<file path="src/rtl/peecc_seq_ctrl.sv">
// PEECC measurement sequencer: fills an N-stage pipeline, holds it for a measure window,
// hands off to TX and repeats per run. Optional TX watchdog via PEECC_SEQ_TXTIMEOUT_EN.
module peecc_seq_ctrl #(
  parameter int unsigned N_STAGES   = 5,
  parameter int unsigned CNT_W      = 11,
  parameter int unsigned RUN_W      = 8,
  parameter int unsigned TRIG_START = 1,
  parameter int unsigned TRIG_END   = 3
) (
  input  logic                clk,
  input  logic                reset,
  input  logic                valid_in,
  input  logic                abort,
  input  logic [CNT_W-1:0]    dwell,
  input  logic [RUN_W-1:0]    num_runs,
  input  logic                tx_done,
  output logic [N_STAGES-1:0] stage_en,
  output logic                meas_en,
  output logic                trigger,
  output logic                start_tx,
  output logic                done,
  output logic                busy,
  output logic [RUN_W-1:0]    run_idx,
  output logic                tx_timeout
);

  localparam int unsigned K_W = (N_STAGES > 2) ? $clog2(N_STAGES) : 1;
  localparam logic [CNT_W-1:0] CntOne = CNT_W'(1);
  localparam logic [RUN_W-1:0] RunOne = RUN_W'(1);
  localparam logic [K_W-1:0]   KOne   = K_W'(1);
  localparam logic [K_W-1:0]   KLast  = K_W'(N_STAGES - 1);
  localparam logic [CNT_W-1:0] TrigLo = CNT_W'(TRIG_START);
  localparam logic [CNT_W-1:0] TrigHi = CNT_W'(TRIG_END);

  typedef enum logic [2:0] {StIdle, StFill, StMeas, StTx, StDone} state_e;

  state_e           state_q, state_d;
  logic [K_W-1:0]   stage_q, stage_d;
  logic [CNT_W-1:0] cnt_q, cnt_d;
  logic [CNT_W-1:0] dwell_q, dwell_d;
  logic [RUN_W-1:0] runs_q, runs_d;
  logic [RUN_W-1:0] run_idx_q, run_idx_d;
  logic             tx_timeout_q, tx_timeout_d;
  logic             cnt_last, stage_last, run_last, wdog_hit;

  assign cnt_last   = (cnt_q == dwell_q - CntOne);
  assign stage_last = (stage_q == KLast);
  assign run_last   = (run_idx_q == runs_q - RunOne);

`ifdef PEECC_SEQ_TXTIMEOUT_EN
  // Counts completed TX cycles; timeout fires on the edge where it would reach all-ones.
  localparam logic [CNT_W-1:0] WdogHit = {CNT_W{1'b1}} - CntOne;
  logic [CNT_W-1:0] wdog_q, wdog_d;

  assign wdog_hit = (wdog_q == WdogHit);
  assign wdog_d   = (state_q == StTx) ? wdog_q + CntOne : '0;

  always_ff @(posedge clk or posedge reset) begin
    if (reset) wdog_q <= '0;
    else       wdog_q <= wdog_d;
  end
`else
  assign wdog_hit = 1'b0;
`endif

  always_ff @(posedge clk or posedge reset) begin
    if (reset) begin
      state_q      <= StIdle;
      stage_q      <= '0;
      cnt_q        <= '0;
      dwell_q      <= '0;
      runs_q       <= '0;
      run_idx_q    <= '0;
      tx_timeout_q <= 1'b0;
    end else begin
      state_q      <= state_d;
      stage_q      <= stage_d;
      cnt_q        <= cnt_d;
      dwell_q      <= dwell_d;
      runs_q       <= runs_d;
      run_idx_q    <= run_idx_d;
      tx_timeout_q <= tx_timeout_d;
    end
  end

  always_comb begin
    state_d      = state_q;
    stage_d      = stage_q;
    cnt_d        = cnt_q;
    dwell_d      = dwell_q;
    runs_d       = runs_q;
    run_idx_d    = run_idx_q;
    tx_timeout_d = tx_timeout_q;
    if (abort && (state_q != StIdle)) begin
      // Abort outranks every terminal condition and leaves all outputs cleared.
      state_d      = StIdle;
      stage_d      = '0;
      cnt_d        = '0;
      run_idx_d    = '0;
      tx_timeout_d = 1'b0;
    end else begin
      unique case (state_q)
        StIdle: begin
          if (valid_in && !abort) begin
            state_d      = StFill;
            stage_d      = '0;
            cnt_d        = '0;
            dwell_d      = (dwell == '0) ? CntOne : dwell;
            runs_d       = (num_runs == '0) ? RunOne : num_runs;
            run_idx_d    = '0;
            tx_timeout_d = 1'b0;
          end
        end
        StFill: begin
          if (cnt_last) begin
            cnt_d = '0;
            if (stage_last) begin
              stage_d = '0;
              state_d = StMeas;
            end else begin
              stage_d = stage_q + KOne;
            end
          end else begin
            cnt_d = cnt_q + CntOne;
          end
        end
        StMeas: begin
          if (cnt_last) begin
            cnt_d   = '0;
            state_d = StTx;
          end else begin
            cnt_d = cnt_q + CntOne;
          end
        end
        StTx: begin
          if (tx_done) begin
            if (run_last) begin
              state_d = StDone;
            end else begin
              run_idx_d = run_idx_q + RunOne;
              state_d   = StMeas;
            end
          end else if (wdog_hit) begin
            tx_timeout_d = 1'b1;
            state_d      = StDone;
          end
        end
        StDone:  state_d = StIdle;
        default: state_d = StIdle;
      endcase
    end
  end

  always_comb begin
    stage_en = '0;
    meas_en  = 1'b0;
    trigger  = 1'b0;
    start_tx = 1'b0;
    done     = 1'b0;
    unique case (state_q)
      StFill: begin
        for (int unsigned i = 0; i < N_STAGES; i++) begin
          stage_en[i] = (32'(stage_q) >= i);
        end
        trigger = (stage_q == '0) && (cnt_q >= TrigLo) && (cnt_q <= TrigHi);
      end
      StMeas: begin
        stage_en = '1;
        meas_en  = 1'b1;
      end
      StTx:    start_tx = 1'b1;
      StDone:  done = 1'b1;
      default: ;
    endcase
  end

  assign busy       = (state_q != StIdle);
  assign run_idx    = run_idx_q;
  assign tx_timeout = tx_timeout_q;

endmodule

</file>
<file path="config.mk">
export PLATFORM = asap7
export DESIGN_NAME = peecc_seq_ctrl
export DESIGN_NICKNAME = d
export VERILOG_FILES = /design/src/rtl/peecc_seq_ctrl.sv
export SDC_FILE = /design/constraint.sdc
export NUM_CORES = 1
export LEC_CHECK = 0
export BUFFER_PORTS_ARGS = -buffer_cell BUFx3_ASAP7_75t_R
export CORE_MARGIN = 1
export CORE_UTILIZATION = 45
export CORNER = BC
export DETAILED_ROUTE_END_ITERATION = 8
export PLACE_DENSITY = 0.67
export SETUP_SLACK_MARGIN = 15.0
export SYNTH_ARGS = -nofsm -noshare
export SYNTH_HDL_FRONTEND = slang
export SYNTH_SLANG_ARGS = --single-unit
</file>
<file path="constraint.sdc">
# times in ps, capacitances in fF
create_clock -name clk -period 350 [get_ports clk]
set_input_delay 87.5 -clock clk [delete_from_list [all_inputs] [get_ports clk]]
set_output_delay 87.5 -clock clk [all_outputs]
set_load 1 [all_outputs]
</file>
==> run metrics, run 1 <==
Gate Count Post-Synth=350; filler instances=562; cell area after synthesis=46.6 sq um; Layout area overhead=14.5%; Final TNS setup=0 ps; CTS tree=done; CTS buffer count=5; vias per cell=6.74; DR vias=3,345; top cell type's share of synthesized area=0.358; Hold-fix buffers, CTS=0; Clock Tree Buf Depth=2; Pre-Repair DR Iteration Count=4; max-slew violations=0; critical path capture point type=primary output; Site Rows=37; top_reg_cell synth=DFFASRHQNx1; number of H-tree levels=2; DP Area=52.7 sq um; worst path required time=263 ps; Final setup viols=0; FF+latch count, synth=44; sequential share of the synthesized area=0.358; Tot GR Track Use=0.0700; worst skew pair latency=41 ps; Setup WS post-layout=40.6 ps; top cells by area, synth=DFFASRHQNx1 (36%), NAND2x1 (6.4%), OA21x2 (5.5%), AND3x1 (5.1%), XOR2x2 (4.5%); highest ir drop seen on vdd=6.01 mV; first-pass GRT wire length=1410 um; Final Hold Fails=0; RSZ-0062 raised after global routing=no; Netlist cell types=34; Leak Pwr=28.7 nW; Wirelength per Cell=1.67 um; GP Congestion=0.540; syn_area_per_cell=0.133 sq um; Die ar.=148 sq um; Arr. time, crit path=222 ps; # clock sinks=44; First DRT Iteration DRCs=81; Power per Cell Area=17,000 mW/mm^2; count leader, synth=DFFASRHQNx1; setup bufs post-CTS=0; # IOs=43; Setup WS pre-CTS=56.4 ps; total gr overflow=0; final hold slack=47.4 ps; DRC viols=0; Least-Margin Pin Slew=103 ps; Root Buffer=BUFx2; post-synthesis async set-or-reset flop share=1.00; # nets final=445; cell area after layout=53.4 sq um; Clock Pin Slew Worst Setup and Hold Paths=30 ps; die outline width=12.2 um; Clock Skews=4.11 ps; Buffers on Ports=41; Fmax=3230 MHz; Setup crit start kind=flop; crit share post-route=0.884; Final HPWL DP=654 um; post-cts gate resize count=0; post-synth top area cell=DFFASRHQNx1; status=finished clean; Max Cap Viol=0; layout cell share with drive strength beyond 1=0.336; diode count=0; Worst Path Max Fanout=10; Post-synth top cells=DFFASRHQNx1 (44), NAND2x1 (34), INVx1 (30); vias in the first global route=3,064; drt total wl=826 um; Syn. warnings=1; Detail Route Antenna Nets=0; Chip Height=12.2 um; effective utilization at floorplan=0.462; Slew Limit Headroom=0.678; Hold Crit Class=flop to flop; core area=101 sq um; largest net degree at the start of global routing=45; crit path time final=309 ps; Crit Path Category=flop to primary output
[layout make-up]
type,instances,area (sq um),share of cell area
tie,45,1.97,0.0369
inverter,30,1.31,0.0246
sequential,44,16.7,0.313
tap,74,2.16,0.0404
clock inverter,1,0.0875,0.00164
clock buffer,7,0.612,0.0115
timing repair buffer,43,3.76,0.0705
multi-input combinational,252,26.8,0.502
[layout by cell type (no fill, tap or decap), types with 10 or more instances in the layout]
master and instances:
DFFASRHQNx1 44, TIEHIx1 44, BUFx3 43, NAND2x1 34
INVx1 30, AND3x1 27, OA21x2 25, AO21x1 19
OR3x1 14, OR2x2 14, XOR2x2 13, XNOR2x2 12
OAI21x1 12, OR4x1 11, AOI21x1 10, AND2x2 10
AND4x1 10
[worst max-delay path: stages, from the launching register on]
cell         delay, ps
DFFASRHQNx1         69
INVx1               20
AND2x2              22
AND4x1              23
AND5x1              30
BUFx3               14
[path summary, 6_finish.rpt]
check                           start         end  cells after the start  slack [ps]
max                        state_q[0]     trigger                      5          41
min                        dwell_q[0]  dwell_q[0]                      1          47
min in group asynchronous       reset  run_idx[5]                      3          70
max in group asynchronous       reset  dwell_q[9]                      3         252
max reg2reg                state_q[2]   cnt_q[10]                      7          65
min reg2reg                dwell_q[0]  dwell_q[0]                      1          47
[power by group]
part           switching (mW)  total [mW]  internal (mW)
sequential             0.0856       0.313          0.228
combinational           0.219       0.492          0.273
clock                  0.0636       0.101         0.0379
total                   0.368       0.907          0.539
[cell families after synthesis]
group,after synthesis,share of synthesized area
DFF,44,0.358
xor gates and xnor gates,25,0.0860
AOI/OAI and AO/OA,81,0.191
and+or+nand+nor,146,0.298
other,2,0.00188
buffers and inverters,52,0.0657
[flip-flops by register name, indices dropped and copies added (netlist names)]
signal   cells
dwell_q     11
stage_q      3
state_q      3
run_idx      8
runs_q       8
cnt_q       11
[layer usage]
layer	share of wire	global-route usage	vias up	wire length (um)
M1	-	-	1305	-
M2	0.43	0.180	1852	359
M3	0.46	0.130	166	382
M4	0.081	0.0179	22	67
M5	0.019	0.0155	0	16
M6	0	0	0	0
M7	0	0	-	0
[through the flow]
step                      power, mW  std cells   util
after floorplan               0.757        393      -
after global placement        0.808        488  0.522
after detailed placement      0.812        488  0.522
after CTS                     0.911        496  0.529
after global routing          0.944        496  0.529
final                         0.907        496  0.529
(Power assumes the default switching activity.)
==> inputs of run 2 (changes only) <==
CELL_PAD_IN_SITES_DETAIL_PLACEMENT = 0   (was unset)
CELL_PAD_IN_SITES_GLOBAL_PLACEMENT = 1   (was unset)
PLACE_DENSITY = 0.8   (was 0.67)
==> run 2 against run 1 <==
Sequential power barely moved. Critical path type unchanged. Largest power group unchanged. Global-route usage rose by 0.36 points. Total power grew 1.1%.
==> run metrics, run 2 (synthesis gave the netlist of run 1 again) <==
Hold Crit Class=flop to flop; # nets final=445; setup bufs post-CTS=0; worst skew pair latency=42 ps; effective utilization at floorplan=0.462; # placed instances=488; Die ar.=148 sq um; final total power=0.916 mW; drt total wl=858 um; core area=101 sq um; CTS buffer count=5; reg2reg end=cnt_q[10]; hold wc startpoint=cnt_q[0]; R2R setup slack=65 ps; DR vias=3,301; Chip Height=12.2 um; layout cell share with drive strength beyond 1=0.336; # IOs=43; M4 WL=61 um; r2r startpoint=state_q[2]; M3 wire len=409 um; Hold-fix buffers, CTS=0; diode count=0; highest ir drop seen on vdd=6.22 mV; Layout area overhead=14.7%; worst min-delay path endpoint=cnt_q[0]; Crit Path Category=flop to primary output; Pre-Repair DR Iteration Count=3; vias per cell=6.66; Clock Skews=4.47 ps; Site Rows=37; Arr. time, crit path=223 ps; Buffers on Ports=41; R2R depth=7; Worst Path Max Fanout=10; critical path capture point type=primary output; max-slew violations=0; Least-Margin Pin Slew=101 ps; worst path required time=263 ps; Power per Cell Area=17,100 mW/mm^2; die outline width=12.2 um; total gr overflow=0; Final HPWL DP=671 um; largest net degree at the start of global routing=45; Clock Pin Slew Worst Setup and Hold Paths=30 ps; crit path time final=311 ps; Wirelength per Cell=1.73 um; Final setup viols=0; crit share post-route=0.888; status=finished clean; Final TNS setup=0 ps; First DRT Iteration DRCs=101; Clock Tree Buf Depth=2; Leak Pwr=28.8 nW; Root Buffer=BUFx2; Max Cap Viol=0; first-pass GRT wire length=1440 um; highest-count cells in the layout ignoring fill and taps=DFFASRHQNx1 (44), TIEHIx1 (44), BUFx3 (43), NAND2x1 (34), INVx1 (30); GP Congestion=0.534; RSZ-0062 raised after global routing=no; Post-Layout Cell Count=496; Fmax=3220 MHz; Detail Route Antenna Nets=0; # clock sinks=44; filler instances=594; Setup crit start kind=flop; biggest regs=cnt_q: 11 flops, dwell_q: 11 flops; post-cts gate resize count=0; DRC viols=0; M2 Routed Length=361 um; Hold Path Depth=1; Tot GR Track Use=0.0736; vias in the first global route=3,157; number of H-tree levels=2; Final Hold Fails=0; CTS tree=done; Slew Limit Headroom=0.686
run 2: cell count changes in the layout (fill, tap and decap cells not counted):
cell	before	now
BUFx2	6	5
BUFx8	1	2
INVx3	0	1
INVx4	1	0
run 2: metrics by stage:
stage | util | cell area, sq um | setup slack [ps] | hold WS [ps]
floorplan | - | 48.5 | 60.8 | 43.5
global placement | 0.522 | 52.7 | 58.2 | 47.0
detailed placement | 0.522 | 52.7 | 56.6 | 47.2
CTS | 0.530 | 53.5 | 37.0 | 47.9
global route | 0.530 | 53.5 | 28.1 | 49.8
finish | 0.530 | 53.5 | 39.3 | 47.4
run 2: where the power goes:
part / internal (mW) / total, mW / switching, mW
Combinational: 0.273 / 0.494 / 0.220
Clock: 0.0468 / 0.111 / 0.0638
Sequential: 0.228 / 0.312 / 0.0846
Total: 0.548 / 0.916 / 0.369
run 2: critical path, stage by stage (launching register included):
cell,delay (ps)
DFFASRHQNx1,69
INVx1,20
AND2x2,22
AND4x1,23
AND5x1,30
BUFx3,14
run 2: worst max path at each step:
stage	depth (start not counted)	slack, ps	to	start
after CTS	5	37	trigger	state_q[0]
final	5	39	trigger	state_q[0]
after detailed placement	8	57	cnt_q[10]	valid_in
after global placement	8	58	cnt_q[10]	valid_in
after global routing	5	28	trigger	state_q[0]
after floorplan	7	61	cnt_q[10]	abort
run 2: final cells by class:
type	count	area (sq um)	share of cell area
clock inverter	1	0.0729	0.00136
tie	45	1.97	0.0368
timing repair buffer	43	3.76	0.0704
multi-input combinational	252	26.8	0.501
inverter	30	1.31	0.0245
clock buffer	7	0.714	0.0134
sequential	44	16.7	0.312
tap	74	2.16	0.0404
run 2: layer usage:
metal	track usage	up-vias	part of all wire
M1	-	1305	-
M2	0.175	1838	0.42
M3	0.143	131	0.48
M4	0.0230	27	0.071
M5	0.0199	0	0.030
M6	0	0	0
M7	0	-	0
==> inputs of run 3 (changes only) <==
CORE_UTILIZATION = 47   (was 45)
PLACE_DENSITY = 0.83   (was 0.8)
==> run 3 against run 2 <==
Combinational power about the same. Clock-buffer cell count increased by 1. First-iteration DRC count decreased by 42%. Worst setup slack improved by 3.2 ps. Clock power decreased by 11%. Final cell count decreased by 0.40%. Clock skew increased by 0.43 ps. Sequential power about the same. Global-route usage increased by 0.055 points. Routed wire length decreased by 4.5%. Critical endpoint unchanged. Largest power group unchanged. Highest routed layer unchanged.
==> run metrics, run 3 (synthesis gave the netlist of run 1 again) <==
status=finished clean; Slew Limit Headroom=0.674; post-cts gate resize count=0; Layout area overhead=14.3%; Crit Path Category=flop to primary output; GP Congestion=0.536; largest net degree at the start of global routing=45; # placed instances=486; Post-Layout Cell Count=494; Chip Height=12.0 um; core area=96.1 sq um; Leak Pwr=28.7 nW; Root Buffer=BUFx2; biggest regs=cnt_q: 11 flops, dwell_q: 11 flops; Wirelength per Cell=1.66 um; Hold Crit Class=flop to flop; # clock sinks=44; Arr. time, crit path=220 ps; Worst Path Max Fanout=10; number of H-tree levels=2; crit path time final=307 ps; Site Rows=36; Tot GR Track Use=0.0741; Clock Pin Slew Worst Setup and Hold Paths=29 ps; Final setup viols=0; worst skew pair latency=40 ps; diode count=0; DRC viols=0; worst path required time=263 ps; First DRT Iteration DRCs=59; Power per Cell Area=17,000 mW/mm^2; RSZ-0062 raised after global routing=no; R2R depth=7; die outline width=12.0 um; Buffers on Ports=41; critical path capture point type=primary output; layout cell share with drive strength beyond 1=0.336; highest ir drop seen on vdd=4.65 mV; effective utilization at floorplan=0.485; vias per cell=6.51; Final TNS setup=0 ps; highest-count cells in the layout ignoring fill and taps=DFFASRHQNx1 (44), TIEHIx1 (44), BUFx3 (43), NAND2x1 (34), INVx1 (30); Detail Route Antenna Nets=0; # IOs=43; Hold-fix buffers, CTS=0; DR vias=3,216; Pre-Repair DR Iteration Count=3; CTS buffer count=5; first-pass GRT wire length=1370 um; Final HPWL DP=653 um; Hold Path Depth=1; CTS tree=done; total gr overflow=0; drt total wl=819 um; Final Hold Fails=0; Fmax=3250 MHz; Least-Margin Pin Slew=104 ps; Clock Skews=4.90 ps; crit share post-route=0.879; Setup crit start kind=flop; filler instances=559; max-slew violations=0; Clock Tree Buf Depth=2; vias in the first global route=3,003; Die ar.=143 sq um; # nets final=445; Max Cap Viol=0; setup bufs post-CTS=0
==> run 3: changes by cell type in the layout (fill, tap and decap cells not counted), sizes merged <==
cell / change
BUF: +1
INV: -1
==> run 3: worst paths after layout <==
check / startpoint / endpoint / slack, ps
setup / recovery: state_q[0] / trigger / 43
hold / removal: dwell_q[0] / dwell_q[0] / 48
setup reg to reg: state_q[2] / cnt_q[10] / 62
hold reg to reg: dwell_q[0] / dwell_q[0] / 48
max in group asynchronous: reset / dwell_q[1] / 251
min in group asynchronous: reset / state_q[2] / 69
==> run 3: metrics by stage <==
step	hold WS (ps)	setup slack, ps	area, sq um	power, mW	util
floorplan	43.5	60.8	48.5	0.757	-
global placement	46.9	57.6	52.6	0.808	0.548
detailed placement	47.5	56.3	52.6	0.812	0.548
CTS	48.0	40.5	53.3	0.909	0.555
global route	49.4	32.4	53.3	0.941	0.555
finish	47.6	42.5	53.3	0.904	0.555
==> run 3: final cells by class <==
class / instances / area, sq um / share of cell area
multi-input cells: 252 / 26.8 / 0.503
flip-flops and latches: 44 / 16.7 / 0.313
repair buffers: 43 / 3.76 / 0.0706
well taps: 72 / 2.10 / 0.0394
tie cells: 45 / 1.97 / 0.0369
inverters: 30 / 1.31 / 0.0246
clock buffers: 8 / 0.685 / 0.0129
==> run 3: routing by layer <==
metal  vias to the layer above  track usage  routed length, um
M7                           -            0                  0
M2                        1763        0.184                351
M3                         128        0.140                384
M4                          20       0.0247                 60
M5                           0       0.0155                 23
M6                           0            0                  0
M1                        1305            -                  -
==> run 3: critical path, stage by stage (launching register included) <==
cell         delay, ps
DFFASRHQNx1         68
INVx1               20
AND2x2              22
AND4x1              23
AND5x1              30
BUFx3               14
==> run 3: where the power goes <==
| part | switching (mW) | total, mW | internal, mW |
|---|---|---|---|
| combinational | 0.219 | 0.492 | 0.273 |
| sequential | 0.0854 | 0.313 | 0.228 |
| clock | 0.0595 | 0.0990 | 0.0395 |
| total | 0.363 | 0.904 | 0.540 |
